## src/rtl/shiftregister_deserializer_right_if.sv

```systemverilog
// Bus bundle for the right-shift serial receiver: frame control and serial
// data in, reassembled word plus status out.
interface shiftregister_deserializer_right_if #(
   parameter int WIDTH = 5
);
   logic             start;
   logic             shift_enable;
   logic             serial_in;
   logic [WIDTH-1:0] data_out;
   logic             data_valid;
   logic             busy;
   logic             frame_error;
   logic [2:0]       bit_count;

   // Side that drives the serial stream (transmitter / testbench)
   modport master (
      output start, shift_enable, serial_in,
      input  data_out, data_valid, busy, frame_error, bit_count
   );

   // Receiver side
   modport slave (
      input  start, shift_enable, serial_in,
      output data_out, data_valid, busy, frame_error, bit_count
   );
endinterface

```

## src/rtl/shiftregister_deserializer_right.sv

```systemverilog
// Serial-in/parallel-out receiver for a right-shifting link. Bits arrive
// LSB first and are shifted in at the MSB, so after WIDTH accepted bits the
// first bit sits in bit 0. A restart during a frame flags frame_error.
module shiftregister_deserializer_right #(
   parameter int WIDTH = 5
) (
   input logic                             clockpulse,
   input logic                             clear,
   shiftregister_deserializer_right_if.slave bus
);

   typedef enum logic {
      S_IDLE,
      S_RECEIVE
   } state_t;

   state_t           r_state;
   logic [WIDTH-1:0] r_sr;
   logic [WIDTH-1:0] r_data_out;
   logic [2:0]       r_bit_count;
   logic             r_data_valid;
   logic             r_busy;
   logic             r_frame_error;

   logic [WIDTH-1:0] w_sr_next;
   logic             w_last_bit;

   assign w_sr_next  = {bus.serial_in, r_sr[WIDTH-1:1]};
   assign w_last_bit = (r_bit_count == 3'(WIDTH - 1));

   // Frame FSM with registered outputs; abort has priority over completion
   always_ff @(posedge clockpulse) begin
      if (!clear) begin
         r_state       <= S_IDLE;
         r_sr          <= '0;
         r_data_out    <= '0;
         r_bit_count   <= '0;
         r_data_valid  <= 1'b0;
         r_busy        <= 1'b0;
         r_frame_error <= 1'b0;
      end else begin
         r_data_valid  <= 1'b0;
         r_frame_error <= 1'b0;
         case (r_state)
            S_IDLE: begin
               if (bus.start) begin
                  r_state     <= S_RECEIVE;
                  r_sr        <= '0;
                  r_bit_count <= '0;
                  r_busy      <= 1'b1;
               end
            end
            S_RECEIVE: begin
               if (bus.start) begin
                  r_frame_error <= 1'b1;
                  r_sr          <= '0;
                  r_bit_count   <= '0;
               end else if (bus.shift_enable) begin
                  r_sr <= w_sr_next;
                  if (w_last_bit) begin
                     r_data_out   <= w_sr_next;
                     r_data_valid <= 1'b1;
                     r_bit_count  <= '0;
                     r_busy       <= 1'b0;
                     r_state      <= S_IDLE;
                  end else begin
                     r_bit_count <= r_bit_count + 3'd1;
                  end
               end
            end
            default: begin
               r_state <= S_IDLE;
               r_busy  <= 1'b0;
            end
         endcase
      end
   end

   assign bus.data_out    = r_data_out;
   assign bus.data_valid  = r_data_valid;
   assign bus.busy        = r_busy;
   assign bus.frame_error = r_frame_error;
   assign bus.bit_count   = r_bit_count;

endmodule

```

## src/flat_wrapper.sv

```systemverilog
// flat-port wrapper written by rule: the top's interface ports become plain ports
module shiftregister_deserializer_right_flat 
#(
   parameter int WIDTH = 5
)
  (clockpulse, clear, bus_start, bus_shift_enable, bus_serial_in, bus_data_out, bus_data_valid, bus_busy, bus_frame_error, bus_bit_count);
  shiftregister_deserializer_right_if #(.WIDTH(WIDTH)) bus_i ();
  input logic clockpulse;
  input logic clear;
  input wire logic [$bits(bus_i.start)-1:0] bus_start;
  input wire logic [$bits(bus_i.shift_enable)-1:0] bus_shift_enable;
  input wire logic [$bits(bus_i.serial_in)-1:0] bus_serial_in;
  output wire logic [$bits(bus_i.data_out)-1:0] bus_data_out;
  output wire logic [$bits(bus_i.data_valid)-1:0] bus_data_valid;
  output wire logic [$bits(bus_i.busy)-1:0] bus_busy;
  output wire logic [$bits(bus_i.frame_error)-1:0] bus_frame_error;
  output wire logic [$bits(bus_i.bit_count)-1:0] bus_bit_count;
  assign bus_i.start = bus_start;
  assign bus_i.shift_enable = bus_shift_enable;
  assign bus_i.serial_in = bus_serial_in;
  assign bus_data_out = bus_i.data_out;
  assign bus_data_valid = bus_i.data_valid;
  assign bus_busy = bus_i.busy;
  assign bus_frame_error = bus_i.frame_error;
  assign bus_bit_count = bus_i.bit_count;
  shiftregister_deserializer_right #(.WIDTH(WIDTH)) u_core (.clockpulse(clockpulse), .clear(clear), .bus(bus_i));
endmodule
```

## config.mk

```make
export PLATFORM = ihp-sg13g2
export DESIGN_NAME = shiftregister_deserializer_right_flat
export DESIGN_NICKNAME = d
export VERILOG_FILES = /design/src/rtl/shiftregister_deserializer_right_if.sv /design/src/rtl/shiftregister_deserializer_right.sv /design/src/flat_wrapper.sv
export SDC_FILE = /design/constraint.sdc
export NUM_CORES = 1
export LEC_CHECK = 0
export BUFFER_PORTS_ARGS = -buffer_cell sg13g2_buf_2
export CAP_MARGIN = 25
export CORE_MARGIN = 24
export CORE_UTILIZATION = 35
export CTS_BUF_LIST = sg13g2_buf_4 sg13g2_buf_8
export DETAILED_ROUTE_END_ITERATION = 8
export SLEW_MARGIN = 20
export SYNTH_ARGS = -nofsm -noshare
export SYNTH_HDL_FRONTEND = slang
export SYNTH_SLANG_ARGS = --single-unit
export TNS_END_PERCENT = 30
```

## constraint.sdc

```tcl
create_clock -name clockpulse -period 2.9 [get_ports clockpulse]
set_clock_uncertainty 0.2 [all_clocks]
set_input_delay 0.58 -clock clockpulse [delete_from_list [all_inputs] [get_ports clockpulse]]
set_output_delay 0.58 -clock clockpulse [all_outputs]
set_load 0.05 [all_outputs]
```

## ihp-sg13g2_excerpts/config.mk

```make
# Some lines of ihp-sg13g2/config.mk
# A value set with ?= is a default, which the design's own settings replace.
export DONT_USE_CELLS += \
sg13g2_lgcp_1 \
sg13g2_sighold \
sg13g2_slgcp_1 \
sg13g2_dfrbp_2
export CORE_MARGIN ?= 17.5
export PLACE_DENSITY ?= 0.65
export MIN_ROUTING_LAYER    ?= Metal2
export MAX_ROUTING_LAYER    ?= Metal5
```

## ihp-sg13g2_excerpts/tech.lef

```lef
# Some lines of ihp-sg13g2/lef/sg13g2_tech.lef
LAYER Metal1
  TYPE ROUTING ;
  DIRECTION HORIZONTAL ;
  PITCH 0.42 ;
  WIDTH 0.16 ;
END Metal1
LAYER Metal2
  TYPE ROUTING ;
  DIRECTION VERTICAL ;
  PITCH 0.48 ;
  WIDTH 0.20 ;
END Metal2
LAYER Metal3
  TYPE ROUTING ;
  DIRECTION HORIZONTAL ;
  PITCH 0.42 ;
  WIDTH 0.20 ;
END Metal3
LAYER Metal4
  TYPE ROUTING ;
  DIRECTION VERTICAL ;
  PITCH 0.48 ;
  WIDTH 0.20 ;
END Metal4
LAYER Metal5
  TYPE ROUTING ;
  DIRECTION HORIZONTAL ;
  PITCH 0.42 ;
  WIDTH 0.20 ;
END Metal5
# Some lines of ihp-sg13g2/lef/sg13g2_stdcell.lef
SITE CoreSite
  CLASS CORE ;
  SIZE 0.48 BY 3.78 ;
END CoreSite
```

## ihp-sg13g2_excerpts/setRC.tcl

```tcl
# Some lines of ihp-sg13g2/setRC.tcl
# kohm/um and pF/um, for estimates until the routed wires are extracted.
set_layer_rc -layer Metal2 -resistance 2.53519E-03 -capacitance 1.69121E-04
set_layer_rc -layer Metal3 -resistance 1.54329E-03 -capacitance 1.82832E-04
set_layer_rc -layer Metal4 -resistance 6.31424E-04 -capacitance 1.66454E-04
set_layer_rc -layer Metal5 -resistance 6.84051E-04 -capacitance 8.57431E-05
set_wire_rc -signal -resistance 2.07259E-03 -capacitance 1.73072E-04
set_wire_rc -clock -resistance 2.48603E-03 -capacitance 1.44812E-04
```

## ihp-sg13g2_excerpts/cells.lib

```liberty
/* An excerpt, not the whole library; the values are those that the flow read. It holds, for a
   selection of cell families, the type with the most total area after synthesis (run 1). Some cells
   of the worst setup path after synthesis (run 1) are included. Delay tables are given for some
   arcs of that path. Of an arc's conditions, only those that set its delay on the path are kept.
   Other cells, attributes and tables are omitted. */
/* ihp-sg13g2/lib/sg13g2_stdcell_typ_1p20V_25C.lib */
library (sg13g2_stdcell_typ_1p20V_25C) {
  delay_model : table_lookup;
  capacitive_load_unit (1,pf);
  leakage_power_unit : "1pW";
  time_unit : "1ns";
  voltage_unit : "1V";
  input_threshold_pct_fall : 50;
  input_threshold_pct_rise : 50;
  nom_temperature : 25;
  nom_voltage : 1.2;
  output_threshold_pct_fall : 50;
  output_threshold_pct_rise : 50;
  slew_lower_threshold_pct_fall : 20;
  slew_lower_threshold_pct_rise : 20;
  slew_upper_threshold_pct_fall : 80;
  slew_upper_threshold_pct_rise : 80;
  operating_conditions (sg13g2_stdcell_typ_1p20V_25C) {
    process : 1;
    temperature : 25;
    voltage : 1.2;
  }
  lu_table_template (TIMING_DELAY_7x7ds1) {
    variable_1 : input_net_transition;
    variable_2 : total_output_net_capacitance;
  }
  cell (sg13g2_a21oi_1) {
    area : 9.072;
    cell_leakage_power : 114.477;
    pin (Y) {
      direction : "output";
      function : "!((A1*A2)+B1)";
      max_capacitance : 0.3;
    }
    pin (A1) {
      direction : "input";
      capacitance : 0.00301392;
      rise_capacitance : 0.00298592;
      fall_capacitance : 0.00304192;
    }
    pin (A2) {
      direction : "input";
      capacitance : 0.00304949;
      rise_capacitance : 0.00309582;
      fall_capacitance : 0.00300316;
    }
    pin (B1) {
      direction : "input";
      capacitance : 0.00287829;
      rise_capacitance : 0.0029488;
      fall_capacitance : 0.00280779;
    }
  }
  cell (sg13g2_and2_1) {
    area : 9.072;
    cell_leakage_power : 137.61;
    pin (X) {
      direction : "output";
      function : "(A*B)";
      max_capacitance : 0.3;
    }
    pin (A) {
      direction : "input";
      capacitance : 0.00254256;
      rise_capacitance : 0.00254437;
      fall_capacitance : 0.00254074;
    }
    pin (B) {
      direction : "input";
      capacitance : 0.00253612;
      rise_capacitance : 0.0025895;
      fall_capacitance : 0.00248274;
    }
  }
  cell (sg13g2_dfrbpq_1) {
    area : 48.9888;
    cell_leakage_power : 510.516;
    pin (Q) {
      direction : "output";
      function : "IQ";
      max_capacitance : 0.3;
    }
    pin (CLK) {
      direction : "input";
      capacitance : 0.00276968;
      rise_capacitance : 0.00296935;
      fall_capacitance : 0.00253673;
    }
    pin (D) {
      direction : "input";
      capacitance : 0.00141962;
      rise_capacitance : 0.00140953;
      fall_capacitance : 0.00142972;
    }
    pin (RESET_B) {
      direction : "input";
      capacitance : 0.00508666;
      rise_capacitance : 0.00509659;
      fall_capacitance : 0.00507838;
    }
    ff (IQ,IQN) {
      clear : "RESET_B'";
      clocked_on : "CLK";
      next_state : "D";
    }
  }
  cell (sg13g2_mux2_1) {
    area : 18.144;
    cell_leakage_power : 246.339;
    pin (X) {
      direction : "output";
      function : "(!S*A0)+(S*A1)";
      max_capacitance : 0.3;
      timing () {
        related_pin : "S";
        timing_sense : negative_unate;
        timing_type : combinational;
        when : "(A0 * !A1)";
        cell_fall (TIMING_DELAY_7x7ds1) {
          index_1 ("0.0186, 0.0966, 0.174, 0.3294, 0.6408, 1.263, 2.5074");
          index_2 ("0.001, 0.0234, 0.039, 0.0648, 0.108, 0.18, 0.3");
          values ( \
            "0.138607, 0.204684, 0.240811, 0.299048, 0.395457, 0.555442, 0.821987", \
            "0.171992, 0.237997, 0.274246, 0.332492, 0.428918, 0.58914, 0.855724", \
            "0.193266, 0.259153, 0.295551, 0.353757, 0.450214, 0.610351, 0.876965", \
            "0.223782, 0.289763, 0.326061, 0.384371, 0.480781, 0.640974, 0.90745", \
            "0.268417, 0.334422, 0.370815, 0.429111, 0.525507, 0.685743, 0.952196", \
            "0.330238, 0.396961, 0.433315, 0.491585, 0.588106, 0.748273, 1.01484", \
            "0.412935, 0.481315, 0.517845, 0.576458, 0.672935, 0.833431, 1.0999" \
          );
        }
      }
    }
    pin (A0) {
      direction : "input";
      capacitance : 0.00278055;
      rise_capacitance : 0.00282301;
      fall_capacitance : 0.00273808;
    }
    pin (A1) {
      direction : "input";
      capacitance : 0.00288461;
      rise_capacitance : 0.0029269;
      fall_capacitance : 0.00284232;
    }
    pin (S) {
      direction : "input";
      capacitance : 0.00505031;
      rise_capacitance : 0.00509659;
      fall_capacitance : 0.00500403;
    }
  }
  cell (sg13g2_nand2_1) {
    area : 7.2576;
    cell_leakage_power : 81.2456;
    pin (Y) {
      direction : "output";
      function : "!(A*B)";
      max_capacitance : 0.3;
    }
    pin (A) {
      direction : "input";
      capacitance : 0.00288593;
      rise_capacitance : 0.00292764;
      fall_capacitance : 0.00284422;
    }
    pin (B) {
      direction : "input";
      capacitance : 0.00297812;
      rise_capacitance : 0.00309603;
      fall_capacitance : 0.0028602;
    }
  }
  cell (sg13g2_nand2_2) {
    area : 10.8864;
    pin (Y) {
      direction : "output";
      function : "!(A*B)";
      max_capacitance : 0.6;
      timing () {
        related_pin : "B";
        timing_sense : negative_unate;
        timing_type : combinational;
        cell_fall (TIMING_DELAY_7x7ds1) {
          index_1 ("0.0186, 0.0966, 0.174, 0.3294, 0.6408, 1.263, 2.5074");
          index_2 ("0.001, 0.0468, 0.078, 0.1296, 0.216, 0.36, 0.6");
          values ( \
            "0.0335398, 0.133185, 0.199677, 0.309473, 0.493418, 0.799786, 1.31017", \
            "0.0573555, 0.170153, 0.237361, 0.347459, 0.53152, 0.838136, 1.34871", \
            "0.0707263, 0.201703, 0.271956, 0.383336, 0.567648, 0.874229, 1.38559", \
            "0.0874377, 0.253501, 0.332187, 0.450887, 0.638709, 0.946017, 1.45676", \
            "0.109149, 0.33448, 0.431088, 0.567201, 0.771483, 1.08904, 1.60204", \
            "0.141235, 0.454795, 0.580609, 0.752435, 0.993675, 1.34648, 1.8855", \
            "0.190172, 0.620193, 0.797667, 1.02807, 1.33693, 1.76615, 2.37824" \
          );
        }
      }
    }
    pin (A) {
      direction : "input";
      capacitance : 0.00559162;
      rise_capacitance : 0.00568422;
      fall_capacitance : 0.00549903;
    }
    pin (B) {
      direction : "input";
      capacitance : 0.00571313;
      rise_capacitance : 0.00595231;
      fall_capacitance : 0.00547395;
    }
  }
  cell (sg13g2_nor4_2) {
    area : 21.7728;
    pin (Y) {
      direction : "output";
      function : "!(A+B+C+D)";
      max_capacitance : 0.6;
      timing () {
        related_pin : "C";
        timing_sense : negative_unate;
        timing_type : combinational;
        cell_rise (TIMING_DELAY_7x7ds1) {
          index_1 ("0.0186, 0.0966, 0.174, 0.3294, 0.6408, 1.263, 2.5074");
          index_2 ("0.001, 0.0468, 0.078, 0.1296, 0.216, 0.36, 0.6");
          values ( \
            "0.0914896, 0.366506, 0.550948, 0.855455, 1.36546, 2.2153, 3.6316", \
            "0.115165, 0.392629, 0.577629, 0.883228, 1.39341, 2.24354, 3.6603", \
            "0.13108, 0.416917, 0.602156, 0.908036, 1.41844, 2.26848, 3.6865", \
            "0.153907, 0.466131, 0.653109, 0.959166, 1.47017, 2.32141, 3.73868", \
            "0.184139, 0.555214, 0.753106, 1.06475, 1.57717, 2.42881, 3.84633", \
            "0.230443, 0.693614, 0.92144, 1.25852, 1.78741, 2.64101, 4.05772", \
            "0.308915, 0.898428, 1.17894, 1.57503, 2.16212, 3.05847, 4.48963" \
          );
        }
      }
    }
    pin (A) {
      direction : "input";
      capacitance : 0.00575888;
      rise_capacitance : 0.00569235;
      fall_capacitance : 0.0058254;
    }
    pin (B) {
      direction : "input";
      capacitance : 0.00571716;
      rise_capacitance : 0.00569981;
      fall_capacitance : 0.0057345;
    }
    pin (C) {
      direction : "input";
      capacitance : 0.00567206;
      rise_capacitance : 0.00570015;
      fall_capacitance : 0.00564397;
    }
    pin (D) {
      direction : "input";
      capacitance : 0.00553397;
      rise_capacitance : 0.00571868;
      fall_capacitance : 0.00534926;
    }
  }
}
```

Use of the excerpt's cells after synthesis (run 1)
Instances and area: dfrbpq_1 (count 16, area 783.8 um2); and2_1 (count 12, area 108.9 um2); mux2_1 (count 5, area 90.7 um2); nand2_1 (count 10, area 72.6 um2); a21oi_1 (count 7, area 63.5 um2); nor4_2 (count 1, area 21.8 um2); nand2_2 (count 1, area 10.9 um2); other types (10) (count 21, area 194.1 um2); total (count 73, area 1346.3 um2).

Slew, load and delay along the worst setup path after synthesis (run 1)
No wires, ideal clock.

Path type: input to register. Input arrival: 0.5800 ns.

Arc by arc: nand2_2 (pins B -> Y, edges rise -> fall, input slew 0.0000 ns, fanout 8, load capacitance 0.0264 pF, arc delay 0.0813 ns, arrival at the output 0.6613 ns); nor4_2 (pins C -> Y, edges fall -> rise, input slew 0.0955 ns, fanout 8, load capacitance 0.0346 pF, arc delay 0.3180 ns, arrival at the output 0.9794 ns); mux2_1 (pins S -> X, edges rise -> fall, input slew 0.3477 ns, fanout 1, load capacitance 0.0014 pF, arc delay 0.2277 ns, arrival at the output 1.2070 ns).

Data arrival time: 1.2070 ns. Data required time: 2.5783 ns. Slack: 1.3713 ns.

==> results.md, run 1 <==
- Die area: 12100 um^2
- Largest area contributor in the netlist: dfrbpq_1
- LEAKAGE: between 0.1 and 0.15 uW
- Synth top area cells: dfrbpq_1 (58%), and2_1 (8.1%), mux2_1 (6.7%), nand2_1 (5.4%), a21oi_1 (4.7%)
- Slew @ Worst Pin: around 0.42 ns
- Die Y: ~110 um
- Initial antenna violation count: 0
- GR Util Metal2: 0.0659
- Pin count of the biggest net entering global routing: 9
- CP max stage delay: between 0.3 and 0.4 ns
- Yosys warns: 1
- Buffers on Ports: 15
- Max Buffers Root-to-Sink: 2
- # diodes: 0
- Top FF cell, synth: dfrbpq_1
- Critical path required time: 2.77 ns
- Max cap viols: 0
- Clock Tree Root: buf_4
- Pre-CTS setup slack: between 1 and 1.5 ns
- Worst hold path type: reg2reg
- TritonCTS buffer count: 5
- Mapped Area: ~1300 um^2
- Area Overhead vs Synth: 23.0%
- Max H-tree Level: 2
- Final std cells w/o fill: ~110
- Fin worst setup slack: 1.39 ns
- DRT iter0 DRCs: 37
- Top Ports: 16
- Outcome: completed
- Worst-Skew Late Latency: 0.18 ns
- Worst Path Max Fanout: 8
- CTS tree: built
- Inst Count DP: 102
- Worst-path cell chain: buf_2 -> nand2_2 -> nor4_2 -> mux2_1
- Metal3 wire len: 1050 um
- Metal4 WL post-DR: 19 um
- Syn Area/Cell: 18.4 um^2
- Share of cells above drive strength 1: 0.206
- Startpoint types: input pin
- WL/cell: 20.3 um
- RSZ-0062 raised after global routing: false
- CTS Sinks: 16
- Post-CTS Hold Fix Bufs: 0
- Most frequent cell after synthesis: dfrbpq_1
- Post-Synthesis Cells: 73
- DIE WIDTH: 110 um
- Metal2 WL: 1100 um
- Setup_tns: 0 ns
- Worst reg2reg startpoint: u_core.r_state$_SDFF_PN0_
- Worst-case vdd ir drop: 1070 uV
- Global routing usage on Metal4: 0
- Synth unique cells: 17
- Post-route ant nets: 0
- Slowest CP cell: nor4_2
- Reg clk slew, reported paths: 0.03 ns
- Final max-slew violation count: 0
- Synth Register Bits: 16
- Vias per inst: approximately 5.2
- GPL Wtd Cong: roughly 0.48
- CP Capture Type: flop
- Number of global-route vias before repair: 603
- Register area share after synthesis: 0.582
- Post-detail-place hpwl: 1660 um
- Number of setup buffers added after CTS: 0
- GR Overflow Total: 0
- Final Hold Fails: 0
- Share of the synthesized area in the top cell type: 0.582
- GR Layer Usage Metal3: 0.0467
- Drt pass-1 iters: 4
- Power per standard cell area: between 200 and 300 nW/um^2
- DRC viols: 0
- Max_slew headroom: 0.834
- GRT Total Usage: 0.0276
- Tmin final: 1.51 ns
- Global-route wire length before repair: 3540 um
- CP startpoint: bus_shift_enable
- Tapcells: 0
- Final setup viols: 0
- Final nets: between 100 and 150
- Final Cycle Share: 0.522
- Std-Cell Rows: 15
- Total number of vias: 559
- Initial core utilization: 0.383
- # resized after CTS: 0
- Min-delay src: u_core.bus.busy$_SDFFE_PN0P_
- Core ar.: 3510 um^2
- Data arrival, critical path: 1.38 ns
- GR peak layer: Metal2
- CP Class: in2reg
- WL final: 2180 um
- FMAX: roughly 660 MHz
- Max-fanout violation count: 0
- FF-to-FF setup slack: 1.58 ns
- Most frequent cells after synthesis: dfrbpq_1 (16), and2_1 (12), nand2_1 (10)
- WHS: 0.0992 ns
[state kept, by name, indices dropped and copies added (netlist names)]
name / flops
u_core.bus.bit_count: 3
u_core.bus.busy: 1
u_core.bus.data_out: 5
u_core.bus.data_valid: 1
u_core.bus.frame_error: 1
u_core.r_sr: 4
u_core.r_state: 1
[metal layers]
metal   part of all wire  up-vias
Metal4            0.0087        0
Metal5                 0        -
Metal2              0.51      243
Metal1                 -      310
Metal3              0.48        6
[path summary, 6_finish.rpt]
path                                               to  cells after the start
hold reg to reg          u_core.bus.busy$_SDFFE_PN0P_                      2
hold / removal           u_core.bus.busy$_SDFFE_PN0P_                      2
setup / recovery  u_core.bus.data_out[4]$_SDFFE_PN0P_                      4
setup reg to reg  u_core.bus.data_out[4]$_SDFFE_PN0P_                      3
[through the flow]
stage	power, uW	instance area [um^2]	utilization
global placement	325	1580	0.451
detailed placement	326	1580	0.451
finish	436	1660	0.472
floorplan	319	1460	-
global route	450	1660	0.472
CTS	439	1660	0.472
[cell usage in the layout, fill, tap and decap left out]
cell type  Yosys  layout
a21o_1         1       1
a21oi_1        7       7
and2_1        12      12
and3_1         1       1
buf_1          3       2
buf_2          0      15
buf_4          0       5
dfrbpq_1      16      16
inv_1          1       1
mux2_1         5       5
nand2_1       10      10
nand2_2        1       1
nand2b_1       4       4
nand3_1        1       1
nand3b_1       3       3
nor2_1         2       2
nor4_2         1       1
o21ai_1        4       4
tiehi          1      16
[where the power goes]
| part | total, uW | internal, uW | switching (uW) |
|---|---|---|---|
| Sequential | 304 | 302 | 1.72 |
| Clock | 114 | 63.1 | 50.5 |
| Combinational | 19.0 | 5.64 | 13.3 |
| Total | 436 | 371 | 65.5 |
[kinds of logic after synthesis]
kind of cell | synth area share
AO/OA/AOI/OAI | 0.0836
buffers and inverters | 0.0202
flip-flops | 0.582
multiplexers | 0.0674
other | 0.00539
AND/OR/NAND/NOR | 0.241
[worst max-delay path, delay by kind of cell]
kind,cells,cell delay (ns)
multiplexers,1,0.24
AND/OR/NAND/NOR,2,0.49
buffers and inverters,1,0.06
[area by class of cell]
cell class / instances / area, um^2
Fill cell: 220 / 1850
Tie cell: 16 / 116
Inverter: 1 / 5.44
Multi-Input combinational cell: 52 / 528
Timing Repair Buffer: 17 / 151
Sequential cell: 16 / 784
Clock buffer: 5 / 72.6
Power figures use the tool's default switching activity.
==> inputs of run 2 (changes only) <==
==> constraint.sdc (replaced) <==
create_clock -name clockpulse -period 1.5 [get_ports clockpulse]
set_clock_uncertainty 0.2 [all_clocks]
set_input_delay 0.3 -clock clockpulse [delete_from_list [all_inputs] [get_ports clockpulse]]
set_output_delay 0.3 -clock clockpulse [all_outputs]
set_load 0.05 [all_outputs]
==> run 2 against run 1 <==
Compared with the run above: sequential power grew 93%; register-to-register slack got worse by 1.3 ns; setup slack lost 1.1 ns; power grew 92%; cell count increased by 0.93%; sequential cell count did not move; global-route usage is 0.16 points lower; largest cell class unchanged; via count fell by 4.3%; critical path type is now reg2reg; sequential share of layout area shrank 0.21 points; first-iteration DRC count is 30% higher; utilization is 0.21 points higher.
==> results.md, run 2 (synthesized netlist as in run 1, its figures left out) <==
- Outcome: completed
- CTS tree: built
- Top Ports: 16
- CTS Sinks: 16
- DP Area: about 1600 um^2
- Most frequent cells in the layout: dfrbpq_1 (16), tiehi (16), buf_2 (15)
- DIE WIDTH: 110 um
- Worst Path Max Fanout: 8
- Buffers on Ports: 15
- Min-delay src: u_core.bus.busy$_SDFFE_PN0P_
- Post-CTS Hold Fix Bufs: 0
- Final Hold Fails: 0
- Number of global-route vias before repair: 573
- Final std cells w/o fill: 108
- Final Cycle Share: 0.835
- WL/cell: 19.8 um
- RSZ-0062 raised after global routing: false
- WL final: 2140 um
- Total number of vias: 535
- Max Buffers Root-to-Sink: 2
- Drt pass-1 iters: 2
- Die Y: ~110 um
- Number of setup buffers added after CTS: 0
- Setup_tns: 0 ns
- CP Capture Type: flop
- Fillers: 219
- Final max-slew violation count: 0
- Power per standard cell area: roughly 500 nW/um^2
- GR peak layer: Metal2
- # resized after CTS: 0
- Inst Count DP: approximately 100
- Reg2reg path depth: 4
- Startpoint types: flop
- Worst-case vdd ir drop: between 2000 and 2500 uV
- GR Layer Usage Metal3: 0.0467
- GR Util Metal2: 0.0586
- Hold path depth: 2
- Final setup viols: 0
- Final nets: 115
- Worst reg2reg startpoint: u_core.r_state$_SDFF_PN0_
- LEAKAGE: 0.120 uW
- Data arrival, critical path: about 1.1 ns
- Metal3 wire len: 1080 um
- Die area: 12100 um^2
- Pin count of the biggest net entering global routing: 9
- Initial antenna violation count: 0
- Clock Tree Root: buf_4
- Max_slew headroom: 0.921
- DRT iter0 DRCs: 48
- Max cap viols: 0
- GRT Total Usage: 0.0260
- Post-route ant nets: 0
- GPL Wtd Cong: 0.478
- FMAX: about 800 MHz
- Vias per inst: around 5.0
- DRC viols: 0
- Final core utilization: 0.474
- Std-Cell Rows: 15
- Area Overhead vs Synth: 23.6%
- # diodes: 0
- CP startpoint: u_core.r_state$_SDFF_PN0_
- Design area: roughly 1700 um^2
- Reg clk slew, reported paths: 0.04 ns
- Area of the multi-input gates: 528 um^2
- GR Overflow Total: 0
- Core ar.: 3510 um^2
- Post-detail-place hpwl: 1690 um
- Worst hold path type: reg2reg
- Initial core utilization: 0.383
- Metal2 WL: ~1100 um
- WHS: 0.0997 ns
- FF-to-FF setup slack: roughly 0.25 ns
- Worst-Skew Late Latency: 0.17 ns
- Tmin final: 1.25 ns
- Tapcells: 0
- FF/Latch Area: 784 um^2
- Global routing usage on Metal4: 0
- Critical path required time: 1.36 ns
- TritonCTS buffer count: 5
- Max H-tree Level: 2
- CP Class: reg2reg
- Largest register FFs: 5
- Global-route wire length before repair: 3430 um
- Slew @ Worst Pin: around 0.20 ns
- Share of cells above drive strength 1: 0.204
- Max-fanout violation count: 0
- Metal4 WL post-DR: 0 um
[run 2: changes by cell type in the layout (fill, tap and decap cells not counted), sizes merged]
cell / before / now
buf: 22 / 23
[run 2: worst max-delay path, cell delays in order (launching register included)]
cell      delay [ns]
dfrbpq_1        0.23
nand2_2         0.15
nor4_2          0.13
buf_1           0.22
mux2_1          0.20
[run 2: layout make-up]
class	instances	area share
flip-flops and latches	16	0.471
multi-input cells	52	0.317
repair buffers	18	0.0949
tie cells	16	0.0698
clock buffers	5	0.0436
inverters	1	0.00327
[run 2: worst paths after layout]
path | endpoint
max | u_core.bus.data_out[4]$_SDFFE_PN0P_
min | u_core.bus.busy$_SDFFE_PN0P_
max reg2reg | u_core.bus.data_out[4]$_SDFFE_PN0P_
min reg2reg | u_core.bus.busy$_SDFFE_PN0P_
[run 2: per-stage QoR]
stage / total power, uW / worst slack, ns
global route: 863 / 0.173
CTS: 845 / 0.233
detailed placement: 630 / 0.121
finish: 836 / 0.248
global placement: 629 / 0.171
floorplan: 617 / 0.200
[run 2: power by group]
group	internal [uW]	switching (uW)
sequential	584	3.21
clock	122	90.6
combinational	10.9	25.6
[run 2: layer usage]
metal,up-vias,share of wire
Metal1,311,-
Metal2,224,0.50
Metal3,0,0.50
Metal4,0,0
Metal5,-,0
==> inputs of run 3 (changes only) <==
==> constraint.sdc (replaced) <==
create_clock -name clockpulse -period 1.3 [get_ports clockpulse]
set_clock_uncertainty 0.2 [all_clocks]
set_input_delay 0.26 -clock clockpulse [delete_from_list [all_inputs] [get_ports clockpulse]]
set_output_delay 0.26 -clock clockpulse [all_outputs]
set_load 0.05 [all_outputs]
==> run 3 against run 2 <==
Compared with the run above: combinational power rose by 17%; non-clock buffer count rose by 1; sequential share of layout area fell by 0.44 points; largest power group unchanged.
==> results.md, run 3 (synthesized netlist as in run 1, its figures left out) <==
- Worst-Skew Late Latency: 0.18 ns
- Area of the multi-input gates: 528 um^2
- Std-Cell Rows: 15
- Max H-tree Level: 2
- Drt pass-1 iters: 4
- Data arrival, critical path: 1.03 ns
- Core ar.: roughly 3500 um^2
- WL final: around 2200 um
- CTS tree: built
- Die Y: 110 um
- Total number of vias: 554
- Global-route wire length before repair: about 3500 um
- Area Overhead vs Synth: 25.3%
- GR Layer Usage Metal3: 0.0464
- Initial core utilization: 0.383
- Max_slew headroom: 0.929
- # diodes: 0
- LEAKAGE: 0.117 uW
- Largest register FFs: 5
- Final std cells w/o fill: 111
- FF/Latch Area: 787 um^2
- Number of setup buffers added after CTS: 0
- Post-CTS Hold Fix Bufs: 0
- Number of global-route vias before repair: 599
- # resized after CTS: 0
- WHS: 0.0598 ns
- CP Class: reg2reg
- Fillers: about 220
- Buffers on Ports: 15
- Power per standard cell area: 580 nW/um^2
- Share of cells above drive strength 1: 0.225
- CP Capture Type: flop
- GRT Total Usage: 0.0275
- Final max-slew violation count: 0
- Final setup viols: 0
- TritonCTS buffer count: 5
- Max Buffers Root-to-Sink: 2
- DRC viols: 0
- Worst Path Max Fanout: 8
- Final nets: around 120
- Startpoint types: flop
- Tmin final: 1.16 ns
- Most frequent cells in the layout: buf_2 (16), tiehi (16), dfrbpq_1 (14)
- Fin worst setup slack: 0.137 ns
- WL/cell: slightly below 20 um
- Initial antenna violation count: 0
- Global routing usage on Metal4: 0
- Max-fanout violation count: 0
- Metal3 wire len: 1020 um
- Slowest CP cell: dfrbpq_2
- Max cap viols: 0
- GPL Wtd Cong: roughly 0.50
- DIE WIDTH: about 110 um
- GR peak layer: Metal2
- Worst-case vdd ir drop: 3060 uV
- DRT iter0 DRCs: 38
- Outcome: completed
- Tapcells: 0
- FMAX: 860 MHz
- Inst Count DP: 104
- Metal4 WL post-DR: roughly 5 um
- Slew @ Worst Pin: 0.177 ns
- Critical path required time: roughly 1.2 ns
- Clock Tree Root: buf_4
- Worst-path cell chain: nand2b_1 -> nor4_2 -> buf_2 -> mux2_1
- CP max stage delay: 0.21 ns
- GR Overflow Total: 0
- Setup_tns: 0 ns
- CTS Sinks: 16
- Final Hold Fails: 0
- Pre-CTS setup slack: about 0.14 ns
- Pin count of the biggest net entering global routing: 9
- Final Cycle Share: 0.895
- Post-detail-place hpwl: approximately 1700 um
- Reg clk slew, reported paths: 0.04 ns
- RSZ-0062 raised after global routing: false
- Top Ports: 16
- Worst hold path type: in2reg
- Die area: 12100 um^2
- Post-route ant nets: 0
- Metal2 WL: 1160 um
- GR Util Metal2: 0.0655
- Vias per inst: about 5
[run 3: cell types whose count changed in the layout (fill, tap and decap cells not counted), sizes merged]
cell / before / now
inv: 1 / 3
buf: 23 / 24
[run 3: routing by layer]
layer / share of wire / up-vias
Metal5: 0 / -
Metal4: 0.0023 / 0
Metal3: 0.47 / 4
Metal2: 0.53 / 235
Metal1: - / 315
[run 3: critical path, delay by kind of cell (launching register included)]
family,cells,cell delay (ns)
and+or+nand+nor,2,0.30
DFF,1,0.21
muxes,1,0.18
buffers and inverters,1,0.16
[run 3: cell type report]
| cell class | count | area share |
|---|---|---|
| clock buffers | 5 | 0.0430 |
| repair buffers | 19 | 0.0989 |
| flip-flops and latches | 16 | 0.467 |
| clock inverters | 2 | 0.00645 |
| multi-input cells | 52 | 0.313 |
| inverters | 1 | 0.00323 |
| tie cells | 16 | 0.0688 |
[run 3: worst paths after layout]
check                                  startpoint                             endpoint  slack [ns]  cells after the start
max          u_core.bus.bit_count[1]$_SDFFE_PN0P_  u_core.bus.data_out[1]$_SDFFE_PN0P_        0.14                      4
min                                 bus_serial_in          u_core.r_sr[4]$_SDFFE_PN0P_        0.06                      3
max reg2reg  u_core.bus.bit_count[1]$_SDFFE_PN0P_  u_core.bus.data_out[1]$_SDFFE_PN0P_        0.14                      4
min reg2reg          u_core.bus.busy$_SDFFE_PN0P_         u_core.bus.busy$_SDFFE_PN0P_        0.09                      2
[run 3: per-stage QoR]
| step | power, uW | area, um^2 | util |
|---|---|---|---|
| 6_report | 979 | 1690 | 0.481 |
| 5_1_grt | 1020 | 1690 | 0.481 |
| 4_1_cts | 989 | 1690 | 0.481 |
| 3_5_place_dp | 728 | 1600 | 0.457 |
| 3_3_place_gp | 727 | 1600 | 0.457 |
| 2_1_floorplan | 713 | 1460 | - |
[run 3: power by group]
group          internal, uW  total [uW]  switching [uW]
Clock                   145         259             113
Sequential              674         678            3.66
Combinational          13.0        42.7            29.7
Total                   832         979             146
